### config.mk
export PLATFORM = ihp-sg13g2
export DESIGN_NAME = led_mode_ctrl
export DESIGN_NICKNAME = d
export VERILOG_FILES = /design/src/rtl/led_pkg.sv /design/src/rtl/key_debounce.sv /design/src/rtl/led_mode_ctrl.sv
export SDC_FILE = /design/constraint.sdc
export NUM_CORES = 1
export LEC_CHECK = 0
export BUFFER_PORTS_ARGS = -buffer_cell sg13g2_buf_4
export CAP_MARGIN = 20
export CORE_MARGIN = 20
export CORE_UTILIZATION = 45
export CTS_BUF_LIST = sg13g2_buf_4 sg13g2_buf_8 sg13g2_buf_16
export DETAILED_ROUTE_END_ITERATION = 16
export HOLD_SLACK_MARGIN = 0.12
export PLACE_DENSITY = 0.77
export SETUP_SLACK_MARGIN = 0.4
export SKIP_CTS_REPAIR_TIMING = 1
export SYNTH_ARGS = -nofsm -noshare
export SYNTH_HDL_FRONTEND = slang
export SYNTH_HIERARCHICAL = 1
export SYNTH_SLANG_ARGS = --single-unit
export TNS_END_PERCENT = 50
### constraint.sdc
create_clock -name CLK -period 2.1 [get_ports CLK]
set_clock_uncertainty 0.2 [all_clocks]
set_input_delay 0.42 -clock CLK [delete_from_list [all_inputs] [get_ports CLK]]
set_output_delay 0.42 -clock CLK [all_outputs]
set_load 0.02 [all_outputs]
### src/rtl/led_pkg.sv
// ---------------------------------------------------------------------------
// led_pkg
// Shared definitions for the LED mode scheduler.
//   mode_t            : 2-bit mode code driven onto the Mode pins
//                       (IDLE=0, FLASH=1, RUN=2, MIX=3).
//   FLASH_EN_MAP      : bit N set when mode N enables the flash datapath.
//   RUN_EN_MAP        : bit N set when mode N enables the run datapath.
//   DEFAULT_TICK_DIV  : clock cycles per 1 ms tick for a 50 MHz clock.
//   next_mode()       : advance order IDLE -> FLASH -> RUN -> MIX -> IDLE.
// ---------------------------------------------------------------------------
package led_pkg;

  typedef enum logic [1:0] {
    IDLE  = 2'd0,
    FLASH = 2'd1,
    RUN   = 2'd2,
    MIX   = 2'd3
  } mode_t;

  // Indexed by the mode code: FLASH and MIX own the flash LED,
  // RUN and MIX own the run LEDs.
  localparam logic [3:0] FLASH_EN_MAP = 4'b1010;
  localparam logic [3:0] RUN_EN_MAP   = 4'b1100;

  localparam int DEFAULT_TICK_DIV = 50000;

  // MIX wraps back to IDLE so the user can always turn the bank off.
  function automatic mode_t next_mode(input mode_t cur);
    case (cur)
      IDLE:    return FLASH;
      FLASH:   return RUN;
      RUN:     return MIX;
      default: return IDLE;
    endcase
  endfunction

endpackage

### src/rtl/key_debounce.sv
// ---------------------------------------------------------------------------
// key_debounce
// Synchronises the raw active-low push-button, filters contact bounce with a
// tick-based counter and emits a single-cycle pulse on each accepted press.
//
// Ports
//   CLK    in  system clock, rising edge
//   RST    in  asynchronous active-high reset
//   tick   in  one-cycle 1 ms strobe from the tick generator
//   Key_In in  raw push-button, active-low, asynchronous to CLK
//   press  out one-cycle pulse, one cycle after the accepted 1->0 flip
// ---------------------------------------------------------------------------
module key_debounce
  import led_pkg::*;
#(
  parameter int DEBOUNCE_MS = 20
) (
  input  logic CLK,
  input  logic RST,
  input  logic tick,
  input  logic Key_In,
  output logic press
);

  localparam int              DB_W    = $clog2(DEBOUNCE_MS + 1);
  localparam logic [DB_W-1:0] DB_LAST = DB_W'(DEBOUNCE_MS - 1);

  logic            key_meta;
  logic            key_sync;
  logic            key_level;
  logic            armed;
  logic [DB_W-1:0] db_cnt;

  // Two-flop synchroniser. Both stages reset to the released level so
  // leaving reset never looks like a fresh key edge.
  always_ff @(posedge CLK or posedge RST) begin
    if (RST) begin
      key_meta <= 1'b1;
      key_sync <= 1'b1;
    end else begin
      key_meta <= Key_In;
      key_sync <= key_meta;
    end
  end

  // Debounce counter and accepted level.
  //
  // After reset the filter is not armed: it first has to see the key
  // released and stable for DEBOUNCE_MS ticks. A key held down through
  // reset therefore never turns into a press; the user has to let go and
  // press again.
  //
  // Once armed, the counter advances on each tick while the synchronised
  // level disagrees with the accepted one and clears as soon as they agree,
  // so any bounce shorter than DEBOUNCE_MS ticks is discarded. The tick that
  // brings the count to DEBOUNCE_MS flips the accepted level; only a 1->0
  // flip (a press) raises the pulse, release is silent.
  always_ff @(posedge CLK or posedge RST) begin
    if (RST) begin
      db_cnt    <= '0;
      key_level <= 1'b1;
      armed     <= 1'b0;
      press     <= 1'b0;
    end else begin
      press <= 1'b0;
      if (!armed) begin
        if (!key_sync) begin
          db_cnt <= '0;
        end else if (tick) begin
          if (db_cnt == DB_LAST) begin
            armed  <= 1'b1;
            db_cnt <= '0;
          end else begin
            db_cnt <= db_cnt + 1'b1;
          end
        end
      end else if (key_sync == key_level) begin
        db_cnt <= '0;
      end else if (tick) begin
        if (db_cnt == DB_LAST) begin
          key_level <= key_sync;
          db_cnt    <= '0;
          press     <= ~key_sync;
        end else begin
          db_cnt <= db_cnt + 1'b1;
        end
      end
    end
  end

endmodule

### src/rtl/led_mode_ctrl.sv
// ---------------------------------------------------------------------------
// led_mode_ctrl
// Mode scheduler for the LED bank. Chooses which pattern datapath owns the
// LEDs (none, flash, run, or both), drives the datapaths' run-enables and
// gates their outputs onto the LED pins. Modes advance on a debounced key
// press and, when built with LED_MODE_AUTO_EN, on a dwell timer.
//
// Build option
//   LED_MODE_AUTO_EN defined   : dwell timer present, Auto_En honoured.
//   LED_MODE_AUTO_EN undefined : no dwell logic, Auto_En is ignored and the
//                                mode only changes on key presses.
//
// Parameters
//   TICK_DIV    CLK cycles per 1 ms tick
//   DEBOUNCE_MS ticks the key must be stable before it is accepted
//   DWELL_MS    ticks spent in each mode while auto-advancing (>= 1)
//
// Ports
//   CLK       in  system clock, rising edge
//   RST       in  asynchronous active-high reset
//   Key_In    in  raw push-button, active-low, asynchronous
//   Auto_En   in  1 = auto-advance through the modes
//   Flash_In  in  flash pattern datapath output
//   Run_In    in  run pattern datapath output (3 LEDs)
//   Flash_En  out run-enable to the flash datapath
//   Run_En    out run-enable to the run datapath
//   Flash_LED out gated flash LED (registered)
//   Run_LED   out gated run LEDs (registered)
//   Mode      out current mode code
//   Mode_Chg  out one-cycle pulse, the cycle after every mode change
// ---------------------------------------------------------------------------
module led_mode_ctrl
  import led_pkg::*;
#(
  parameter int TICK_DIV    = DEFAULT_TICK_DIV,
  parameter int DEBOUNCE_MS = 20,
  parameter int DWELL_MS    = 5000
) (
  input  logic       CLK,
  input  logic       RST,
  input  logic       Key_In,
  input  logic       Auto_En,
  input  logic       Flash_In,
  input  logic [2:0] Run_In,
  output logic       Flash_En,
  output logic       Run_En,
  output logic       Flash_LED,
  output logic [2:0] Run_LED,
  output logic [1:0] Mode,
  output logic       Mode_Chg
);

  localparam int                TICK_W    = (TICK_DIV > 1) ? $clog2(TICK_DIV) : 1;
  localparam logic [TICK_W-1:0] TICK_LAST = TICK_W'(TICK_DIV - 1);

  logic [TICK_W-1:0] tick_cnt;
  logic              tick;
  logic              press;
  logic              dwell_exp;
  logic              advance;
  mode_t             mode_q;
  mode_t             mode_d;
  logic              flash_en;
  logic              run_en;

  // Free-running millisecond tick: the counter wraps at TICK_DIV-1 and the
  // strobe is high for exactly that one cycle.
  always_ff @(posedge CLK or posedge RST) begin
    if (RST) begin
      tick_cnt <= '0;
    end else if (tick) begin
      tick_cnt <= '0;
    end else begin
      tick_cnt <= tick_cnt + 1'b1;
    end
  end

  assign tick = (tick_cnt == TICK_LAST);

  key_debounce #(
    .DEBOUNCE_MS(DEBOUNCE_MS)
  ) u_key_debounce (
    .CLK   (CLK),
    .RST   (RST),
    .tick  (tick),
    .Key_In(Key_In),
    .press (press)
  );

  // A press and a dwell expiry arriving together still give a single step,
  // because both simply feed one advance strobe.
  assign advance = press | dwell_exp;

`ifdef LED_MODE_AUTO_EN
  localparam int              DW_W    = $clog2(DWELL_MS + 1);
  localparam logic [DW_W-1:0] DW_LAST = DW_W'(DWELL_MS - 1);

  logic [DW_W-1:0] dwell_cnt;

  // Dwell timer. Counts ticks while auto-advance is enabled and restarts on
  // every advance (key or timer) and whenever Auto_En drops. The expiry is
  // registered, so it lines up with the registered key press and the two can
  // meet in the same cycle. An advance already happening this cycle restarts
  // the dwell, so it suppresses a coincident expiry.
  always_ff @(posedge CLK or posedge RST) begin
    if (RST) begin
      dwell_cnt <= '0;
      dwell_exp <= 1'b0;
    end else begin
      dwell_exp <= Auto_En && tick && (dwell_cnt == DW_LAST) && !advance;
      if (!Auto_En || advance) begin
        dwell_cnt <= '0;
      end else if (tick) begin
        dwell_cnt <= (dwell_cnt == DW_LAST) ? '0 : dwell_cnt + 1'b1;
      end
    end
  end
`else
  logic unused_auto_cfg;

  // Without the dwell timer the mode only moves on key presses. Auto_En and
  // DWELL_MS stay in the interface so both builds share one port list.
  assign dwell_exp       = 1'b0;
  assign unused_auto_cfg = Auto_En | (DWELL_MS < 1);
`endif

  // Mode state register.
  always_ff @(posedge CLK or posedge RST) begin
    if (RST) begin
      mode_q <= IDLE;
    end else begin
      mode_q <= mode_d;
    end
  end

  // Next-mode and enable decode. The enables come straight from the current
  // mode, so they change on the same edge as Mode.
  always_comb begin
    mode_d   = mode_q;
    flash_en = FLASH_EN_MAP[mode_q];
    run_en   = RUN_EN_MAP[mode_q];
    if (advance) begin
      mode_d = next_mode(mode_q);
    end
  end

  // Registered outputs: Mode_Chg marks the cycle after each advance, and the
  // LED pins carry the datapath outputs masked by the previous cycle's
  // enables, so a disabled datapath always shows dark.
  always_ff @(posedge CLK or posedge RST) begin
    if (RST) begin
      Mode_Chg  <= 1'b0;
      Flash_LED <= 1'b0;
      Run_LED   <= 3'b000;
    end else begin
      Mode_Chg  <= advance;
      Flash_LED <= Flash_In & flash_en;
      Run_LED   <= Run_In & {3{run_en}};
    end
  end

  assign Flash_En = flash_en;
  assign Run_En   = run_en;
  assign Mode     = mode_q;

endmodule

==> results of run 1 <==
[metrics by stage]
| step | util, % | instances | hold slack (ns) | instance area (um^2) | power [mW] |
|---|---|---|---|---|---|
| 2_1_floorplan | - | 125 | -0.0164 | 2560 | 0.859 |
| 3_3_place_gp | 51.7 | 142 | -0.0117 | 2780 | 0.868 |
| 3_5_place_dp | 51.7 | 142 | -0.0110 | 2780 | 0.869 |
| 4_1_cts | 54.9 | 158 | -0.00365 | 2950 | 1.19 |
| 5_1_grt | 57.1 | 167 | 0.123 | 3070 | 1.21 |
| 6_report | 57.1 | 167 | 0.102 | 3070 | 1.18 |
[path summary, 6_finish.rpt]
path,cells after the start,start,to,slack [ns]
setup / recovery,8,tick_cnt[6],u_key_debounce/armed,0.47
hold / removal,1,tick_cnt[3],tick_cnt[3],0.10
setup reg to reg,8,tick_cnt[6],u_key_debounce/armed,0.47
hold reg to reg,1,tick_cnt[3],tick_cnt[3],0.10
max in group asynchronous,3,RST,tick_cnt[2],1.08
min in group asynchronous,2,RST,u_key_debounce/key_sync,0.31
[layout make-up]
| class | instances | area [um^2] | share of cell area (%) |
|---|---|---|---|
| flip-flops and latches | 33 | 1620 | 52.7 |
| multi-input cells | 80 | 862 | 28.1 |
| repair buffers | 30 | 379 | 12.4 |
| clock buffers | 9 | 131 | 4.26 |
| inverters | 8 | 43.5 | 1.42 |
| clock inverters | 7 | 38.1 | 1.24 |
[cells by family (layout without fill, tap and decap cells)]
kind of cell / after synthesis / count (layout) / share of synthesized area, %
and+or+nand+nor: 52 / 52 / 18.7
DFF: 33 / 33 / 63.2
xor gates and xnor gates: 21 / 21 / 11.9
buffers and inverters: 12 / 54 / 3.12
AOI/OAI and AO/OA: 6 / 6 / 2.27
muxes: 1 / 1 / 0.710
[worst max-delay path, cell delays in order (launching register included)]
cell,delay [ns]
sg13g2_dfrbpq_1,0.24
sg13g2_inv_1,0.05
sg13g2_nor4_1,0.17
sg13g2_and4_2,0.26
sg13g2_nand3_1,0.11
sg13g2_buf_4,0.11
sg13g2_nor3_2,0.13
sg13g2_buf_1,0.12
sg13g2_a21o_1,0.11
[power groups by stage]
stage	sequential (mW)	combinational (mW)	clock (mW)
floorplan	0.851	0.00728	0
CTS	0.842	0.0173	0.330
detailed placement	0.852	0.0172	0
global placement	0.851	0.0167	0
global route	0.841	0.0209	0.353
finish	0.842	0.0192	0.319
[registers in the layout, indices dropped and copies added, names as in the netlist, 2 cells and up]
signal and count:
Run_LED 3, Mode 2, tick_cnt 16, u_key_debounce/db_cnt 5
[layout by cell type (no fill, tap or decap)]
| master | count |
|---|---|
| sg13g2_a21oi_1 | 2 |
| sg13g2_nor4_2 | 1 |
| sg13g2_nor3_1 | 4 |
| sg13g2_nand3_1 | 5 |
| sg13g2_a21o_1 | 1 |
| sg13g2_and3_1 | 1 |
| sg13g2_dfrbpq_1 | 33 |
| sg13g2_nand2_2 | 1 |
| sg13g2_and2_1 | 4 |
| sg13g2_inv_1 | 15 |
| sg13g2_nor4_1 | 3 |
| sg13g2_nand4_1 | 5 |
| sg13g2_and4_2 | 1 |
| sg13g2_dlygate4sd3_1 | 5 |
| sg13g2_nor2_1 | 10 |
| sg13g2_buf_4 | 25 |
| sg13g2_xnor2_1 | 13 |
| sg13g2_buf_1 | 9 |
| sg13g2_o21ai_1 | 3 |
| sg13g2_xor2_1 | 8 |
| sg13g2_nor3_2 | 1 |
| sg13g2_mux2_1 | 1 |
| sg13g2_nand2b_1 | 2 |
| sg13g2_nor2b_1 | 3 |
| sg13g2_nand2_1 | 11 |
[per-layer routing]
layer   global-route usage, %  wire length (um)  share of wire, %  vias to the layer above
Metal1                      -                 -                 -                      519
Metal2                   11.0              2380                64                      407
Metal3                   5.12              1340                36                        6
Metal4                      0                15              0.40                        0
Metal5                      0                 0                 0                        -
==> results.toml, run 1 <==
[grt]
grt_max_degree = 9
grt_first_pass_wirelength_um = 5390
grtUsageTotal_pct = 3.84
antenna_found_initial = 0
first_global_vias = 865
overflow = 0

[worst_setup_path]
critPathRequiredTime_ns = 2.00
cp_data_arrival_time_ns = 1.53
criticalPathCategory = "reg -> reg"
critical_path.endpoint_type = "flop"
critical_path.max_fanout = 6
setup.worst_path.start_class = "flop"

[drt]
routedWlPerCell_um = 22.4
drc = 0
vias_per_cell = 5.58
drt_first_iter_violations = 48
routed_wl_um = 3730
antenna_violating_nets_post_route = 0
via_count = 932
drtPass1Iterations = 4

[sta]
tightestPinTransition_ns = 0.238
slew_hr_pct = 90.5
setup_repair_after_global_routing_missed_its_margin = "no"
min_period_ns = 1.63
setup_violations_final = 0
pins_over_their_fanout_limit = 0
period_share_pct = 77.7
finalHoldViolations = 0
maxSlewViolCount = 0
layout_setup_ws_ns = 0.469
achievable-frequency_ghz = 0.613
tns_ns = 0

[cells_and_area]
num_antenna_cells = 0
fill_cell_instance_count_of_the_final_layout = 287
drive_above_1_share_pct = 17.4
area.growth.synth_to_final_pct = 20.1
fin_nets = 170

[job]
maxCapViolations = 0

[pwr]
peakVddDrop_uv = 2510
pwr-share-clk_pct = 27.0
power_frac_seq_pct = 71.3
switching_part_of_the_total_pct = 13.8
combinationalPowerShare_pct = 1.6
net-switching-power_mw = 0.163
static-leakage-power_nw = 160
p_int_mw = 1.02
p_per_area_nw_per_um2 = 385

[placement]
post-place-ws_ns = 0.383
finalWeightedCongestion = 0.466
dpl.hpwl_um = 2680
port_buffers = 15

[die]
die_area_um2 = 13300
die_w_um = 115
n_tap_cell = 0
io_pins = 17
floorplan.initialDensity_pct = 47.5
rows = 19
fp.dieH_um = 115
core_area_um2 = 5380

[clocking]
cts.clk_slew.worst_paths_ns = 0.04
root_buffer = "sg13g2_buf_4"
cts-htree-levels = 3
worstSkewPairLatency_ns = 0.22
number_of_clock_buffers_inserted_by_tritoncts = 9
clock_tree.buffer_depth = 2
clkSinkCount = 33
tritoncts = "built"

[yosys]
syn_area_per_cell_um2 = 20.5
synthesis.nets = 133
post_synth_num_cell_types = 24
synthMostInstantiatedCell = "sg13g2_dfrbpq_1"
synth.top_cells.by_area = "sg13g2_dfrbpq_1, sg13g2_xnor2_1, sg13g2_xor2_1, sg13g2_nand2_1, sg13g2_nor2_1"
synthesis.instances = 125
synth.yosys.seq_area_share_pct = 63.2
ys.warnings.count = 4
postSynthRegisterBits = 33
synth_top_cells_by_count = "sg13g2_dfrbpq_1, sg13g2_xnor2_1, sg13g2_nand2_1"
synth_area_um2 = 2560
synth.top_cell.area_share_pct = 63.2
post-synth-top-area-cell = "sg13g2_dfrbpq_1"
yosys_most_used_dff = "sg13g2_dfrbpq_1"

[run_status]
status = "finished clean"

[min_path]
type_of_the_most_critical_hold_path = "reg -> reg"
Power figures use the tool's default switching activity.
==> inputs of run 2 (changes only) <==
Clock period 2.1 ns to 1.61 ns, I/O delays scaled along.
==> run 2 against run 1 <==
Against the previous run: global-route usage rose by 0.43 points; first-iteration DRC count grew 56%; clock-buffer cell count did not move; largest cell class unchanged.
==> results.toml, run 2 (synthesis results as in run 1) <==
[sta]
tns_ns = 0
maxSlewViolCount = 0
setup_violations_final = 0
min_period_ns = 1.47
finalHoldViolations = 0
achievable-frequency_ghz = 0.680
pins_over_their_fanout_limit = 0
slew_hr_pct = 90.7
tightestPinTransition_ns = 0.233
period_share_pct = 91.3
layout_setup_ws_ns = 0.139
setup_repair_after_global_routing_missed_its_margin = "yes"

[pwr]
p_per_area_nw_per_um2 = 479
combinationalPowerShare_pct = 2.2
switching_part_of_the_total_pct = 14.6
design_power_total_mw = 1.56
power_frac_seq_pct = 70.3
peakVddDrop_uv = 3890
static-leakage-power_nw = 154
net-switching-power_mw = 0.229
pwr-share-clk_pct = 27.5
p_int_mw = 1.33

[worst_setup_path]
cp_data_arrival_time_ns = 1.38
cp_num_cells = 8
critical_path.endpoint_type = "flop"
cp.buffers_inverters = 1
worst_path_largest_cell_delay_ns = 0.20
worst_path_most_repeated_cell = "sg13g2_nand3_1"
critical_path.endpoint = "u_key_debounce/key_level"
worst-r2r-cell-count = 8
setup.worst_path.start_class = "flop"
timing.critical_path.max_delay_family = "simple AND/OR/NAND/NOR gates"
worstReg2RegStart = "tick_cnt[1]"
worstReg2RegEnd = "u_key_debounce/key_level"
critPathRequiredTime_ns = 1.51
setup.worst_path.start = "tick_cnt[1]"
crit_path_top_delay_cell = "sg13g2_dfrbpq_2"
path_cells = "nand3_1 -> nor2_2 -> and4_1 -> nand3_1 -> buf_1 -> nor3_2 -> nand2_2 -> mux2_1"
criticalPathCategory = "reg -> reg"
reg2reg_setup_slack_ns = 0.14
critical_path.max_fanout = 4

[die]
die_w_um = 115
n_tap_cell = 0
core_area_um2 = 5380
floorplan.initialDensity_pct = 47.5
io_pins = 17
rows = 19
fp.dieH_um = 115
die_area_um2 = 13300

[cells_and_area]
area.growth.synth_to_final_pct = 27.8
largestRegisters = "tick_cnt (16), u_key_debounce/db_cnt (5), Run_LED (3)"
num_antenna_cells = 0
drive_above_1_share_pct = 23.5
layout_common_cells = "sg13g2_dfrbpq_1, sg13g2_buf_4, sg13g2_buf_1, sg13g2_inv_1, sg13g2_xnor2_1"
fill_cell_instance_count_of_the_final_layout = 261
finish.instance_area_um2 = 3270
top_register = "tick_cnt"
fin_nets = 186
largest_register_ff_count = 16

[job]
maxCapViolations = 0

[grt]
globalRoute.busiestLayer = "Metal2"
grtUsageTotal_pct = 4.27
metal2_usage_pct = 12.0
overflow = 0
grt_max_degree = 9
grt_first_pass_wirelength_um = 6160
groute.layer.metal4.usage_pct = 0
antenna_found_initial = 0
first_global_vias = 1029
grt_util_metal3_pct = 5.88

[drt]
via_count = 1047
routed_wl_um = 4360
drtPass1Iterations = 4
vias_per_cell = 5.72
drt_first_iter_violations = 75
detailed_routing_wirelength_on_metal2_um = 2720
drc = 0
routedWlPerCell_um = 23.8
wl_metal3_um = 1440
antenna_violating_nets_post_route = 0
wl_metal4_um = 181

[placement]
port_buffers = 15
dpl.hpwl_um = 2770
finalWeightedCongestion = 0.492
post-place-ws_ns = 0.108
postPlaceCellArea_um2 = 2810

[clocking]
number_of_clock_buffers_inserted_by_tritoncts = 9
root_buffer = "sg13g2_buf_4"
clkSinkCount = 33
cts.clk_slew.worst_paths_ns = 0.04
tritoncts = "built"
clock_tree.buffer_depth = 2
worstSkewPairLatency_ns = 0.22
cts-htree-levels = 3

[min_path]
type_of_the_most_critical_hold_path = "reg -> reg"

[run_status]
status = "finished clean"
## run 2: cell types whose count changed in the layout (fill, tap and decap cells not counted), moves of 2 or more
cell / delta
sg13g2_buf_1: +11
sg13g2_dfrbpq_2: +8
sg13g2_nor2_1: -2
sg13g2_dfrbpq_1: -8
sg13g2_nor2_2: +2
sg13g2_dlygate4sd3_1: +4
## run 2: layout make-up
type | instances | area, um^2 | area share, %
Sequential cell | 33 | 1630 | 49.9
Multi-Input combinational cell | 80 | 889 | 27.2
Timing Repair Buffer | 46 | 533 | 16.3
Clock buffer | 9 | 131 | 4.00
Inverter | 8 | 45.4 | 1.39
Clock inverter | 7 | 38.1 | 1.17
## run 2: worst min-delay path: cells and delay by family (launching register included)
kind             cells  cell delay, ns
XOR/XNOR             1            0.05
flip-flops           1            0.18
AND/OR/NAND/NOR      1            0.05
## run 2: how the worst min path moves through the flow
stage | to | depth (start not counted) | startpoint | slack [ns]
4_1_cts | u_key_debounce/key_sync | 0 | u_key_debounce/key_meta | -0.002
6_report | Mode[1] | 2 | u_key_debounce/press | 0.11
3_5_place_dp | u_key_debounce/key_sync | 0 | u_key_debounce/key_meta | -0.01
2_1_floorplan | u_key_debounce/key_sync | 0 | u_key_debounce/key_meta | -0.02
5_1_grt | tick_cnt[12] | 1 | tick_cnt[12] | 0.12
3_3_place_gp | u_key_debounce/key_sync | 0 | u_key_debounce/key_meta | -0.01
## run 2: stage by stage
| step | util (%) | hold WS, ns | cells |
|---|---|---|---|
| 5_1_grt | 60.8 | 0.125 | 183 |
| 4_1_cts | 55.5 | -0.00178 | 160 |
| 3_3_place_gp | 52.3 | -0.0140 | 144 |
| 2_1_floorplan | - | -0.0164 | 125 |
| 6_report | 60.8 | 0.106 | 183 |
| 3_5_place_dp | 52.3 | -0.0120 | 144 |
## run 2: metal layers
metal | share of wire, % | up-vias
Metal5 | 0.41 | -
Metal2 | 62 | 462
Metal3 | 33 | 37
Metal1 | - | 545
Metal4 | 4.1 | 3
## run 2: power by group through the flow
stage | sequential (mW) | clock [mW] | combinational, mW
after floorplan | 1.11 | 0 | 0.00951
after global placement | 1.11 | 0 | 0.0214
after detailed placement | 1.11 | 0 | 0.0224
after CTS | 1.10 | 0.430 | 0.0225
after global routing | 1.10 | 0.477 | 0.0363
final | 1.10 | 0.430 | 0.0336
==> inputs of run 3 (changes only) <==
Settings changed: ABC_AREA set to 1, CORE_MARGIN 20 to not set, GPL_TIMING_DRIVEN set to 0.
==> run 3 against run 2 <==
Against the previous run: the run now ends with setup timing unresolved; total power decreased by 0.27%; clock power decreased by 0.9%; final area increased by 5.4%; non-clock buffer count increased by 10; final cell count increased by 19%; fmax decreased by 11%; flip-flop and latch count unchanged; synthesized area increased by 1.7%; via count increased by 12%; register-to-register slack got worse by 0.18 ns; sequential share of layout area decreased by 2.8 points; clock-buffer cell count unchanged.
==> results.toml, run 3 <==
[pwr]
p_per_area_nw_per_um2 = 453
design_power_total_mw = 1.56
static-leakage-power_nw = 146
peakVddDrop_uv = 5800

[min_path]
hold_depth = 2
worstHoldEndpoint = "Run_LED[2]"
type_of_the_most_critical_hold_path = "reg -> reg"
hp-start = "Mode[1]"

[cells_and_area]
num_antenna_cells = 0
fin_nets = 220
layout_common_cells = "sg13g2_inv_1, sg13g2_dfrbpq_1, sg13g2_buf_1, sg13g2_buf_4, sg13g2_nand2_1"
finalNonFillerCells = 217
mostFrequentLayoutCell = "sg13g2_inv_1"
final_util_pct = 63.7
largest_register_ff_count = 16
largestRegisters = "tick_cnt (16), u_key_debounce/db_cnt (5), Run_LED (3)"
drive_above_1_share_pct = 23.5
top_register = "tick_cnt"
area.growth.synth_to_final_pct = 32.5

[grt]
metal2_usage_pct = 13.0
grt_util_metal3_pct = 5.93
overflow = 0
groute.layer.metal4.usage_pct = 0
grt_max_degree = 9
first_global_vias = 997
grtUsageTotal_pct = 4.50
grt_first_pass_wirelength_um = 6020
antenna_found_initial = 0
globalRoute.busiestLayer = "Metal2"

[die]
die_w_um = 111
io_pins = 17
fp.dieH_um = 111
n_tap_cell = 0
rows = 19
floorplan.initialDensity_pct = 48.0
core_area_um2 = 5410
die_area_um2 = 12300

[yosys]
dominant_combinational_cell_family_by_area_after_synthesis = "simple AND/OR/NAND/NOR gates"
ys.warnings.count = 4
post-synth-top-area-cell = "sg13g2_dfrbpq_1"
synth_compound_area_share_pct = 2.09
yosys.area_share.xor_xnor_pct = 6.14
synth_top_cells_by_count = "sg13g2_dfrbpq_1, sg13g2_inv_1, sg13g2_nand2_1"
synth_area_um2 = 2600
syn_area_per_cell_um2 = 17.7
synth.yosys.seq_area_share_pct = 62.2
synthesis.instances = 147
synthMostInstantiatedCell = "sg13g2_dfrbpq_1"
yosys_most_used_dff = "sg13g2_dfrbpq_1"
synth.top_cells.by_area = "sg13g2_dfrbpq_1, sg13g2_inv_1, sg13g2_nand2_1, sg13g2_xnor2_1, sg13g2_nor2_1"
post_synth_num_cell_types = 20
synth.top_cell.area_share_pct = 62.2
share_of_synthesized_cell_area_in_and_or_nand_and_nor_gates_pct = 23.0
synthesis.nets = 155
postSynthRegisterBits = 33
post_synth_mux_area_share_pct = 0

[worst_setup_path]
worst_path_most_repeated_cell = "sg13g2_nor3_2"
critPathRequiredTime_ns = 1.51
critical_path.endpoint_type = "flop"
worst-r2r-cell-count = 9
worst_path_largest_cell_delay_ns = 0.28
cp.buffers_inverters = 1
setup.worst_path.start_class = "flop"
worstReg2RegEnd = "tick_cnt[15]"
cp_data_arrival_time_ns = 1.55
crit_path_top_delay_cell = "sg13g2_nand4_1"
critical_path.max_fanout = 5
reg2reg_setup_slack_ns = -0.04
criticalPathCategory = "reg -> reg"
path_cells = "nand2_2 -> nor3_2 -> nand4_1 -> nor3_2 -> nand4_1 -> buf_2 -> nor3_2 -> nor2_2 -> nor2_2"
timing.critical_path.max_delay_family = "simple AND/OR/NAND/NOR gates"
worstReg2RegStart = "tick_cnt[0]"

[placement]
finalWeightedCongestion = 0.455
port_buffers = 15
post-place-ws_ns = -0.116
dpl.cell_count = 167
dpl.hpwl_um = 2670

[drt]
drt_first_iter_violations = 102
drc = 0
antenna_violating_nets_post_route = 0
routedWlPerCell_um = 20.9
routed_wl_um = 4550
drtPass1Iterations = 4
via_count = 1176
vias_per_cell = 5.42

[run_status]
status = "finished, violations left"
failing_checks = "setup timing"

[clocking]
clkSinkCount = 33
cts-htree-levels = 3
tritoncts = "built"
clock_tree.buffer_depth = 2
number_of_clock_buffers_inserted_by_tritoncts = 9
root_buffer = "sg13g2_buf_4"
cts.clk_slew.worst_paths_ns = 0.04
worstSkewPairLatency_ns = 0.22

[sta]
maxSlewViolCount = 0
achievable-frequency_ghz = 0.607
pins_over_their_fanout_limit = 0
slew_hr_pct = 90.3
setup_violations_final = 3
min_period_ns = 1.65
layout_setup_ws_ns = -0.0382
setup_repair_after_global_routing_missed_its_margin = "yes"
fin_worst_hold_slack_ns = 0.111
tightestPinTransition_ns = 0.243
period_share_pct = 102
finalHoldViolations = 0

[job]
maxCapViolations = 0
run 3: worst max-delay path by stage:
stage / start / to / depth (start not counted)
4_1_cts: tick_cnt[1] / tick_cnt[14] / 9
6_report: tick_cnt[0] / tick_cnt[15] / 9
2_1_floorplan: tick_cnt[1] / tick_cnt[15] / 8
3_5_place_dp: tick_cnt[1] / tick_cnt[14] / 9
5_1_grt: tick_cnt[0] / tick_cnt[15] / 9
3_3_place_gp: tick_cnt[1] / tick_cnt[15] / 8
run 3: per-layer routing:
layer	vias up	wire length [um]
Metal5	-	0
Metal4	0	136
Metal3	26	1520
Metal2	529	2890
Metal1	621	-
run 3: kinds of logic (layout without fill, tap and decap cells):
logic type             Yosys count  count (layout)
buffers and inverters           30             100
XOR/XNOR                        11              11
AO/OA/AOI/OAI                    6               6
flip-flops                      33              33
AND/OR/NAND/NOR                 67              67
run 3: worst min-delay path, delay by kind of cell, from the launching register on:
family        cells  cell delay (ns)
buf+inv           1             0.03
flops             1             0.22
simple gates      1             0.04
run 3: power by group:
group          internal [mW]  switching, mW  total, mW
Clock                  0.218          0.208      0.426
Sequential              1.10       0.000962       1.10
Combinational         0.0175         0.0160     0.0336
Total                   1.33          0.225       1.56
run 3: area by class of cell:
cell class | instances | area [um^2]
fill | 262 | 1970
sequential | 33 | 1620
clock inverter | 7 | 38.1
multi-input combinational | 84 | 869
buffer | 2 | 14.5
clock buffer | 9 | 131
inverter | 28 | 158
timing repair buffer | 54 | 611
run 3: metrics by stage:
stage	TNS, ns	instance area, um^2
floorplan	0	2610
global placement	-0.140	2830
detailed placement	-0.254	2870
CTS	-0.384	3040
global route	-0.836	3450
finish	-0.0928	3450
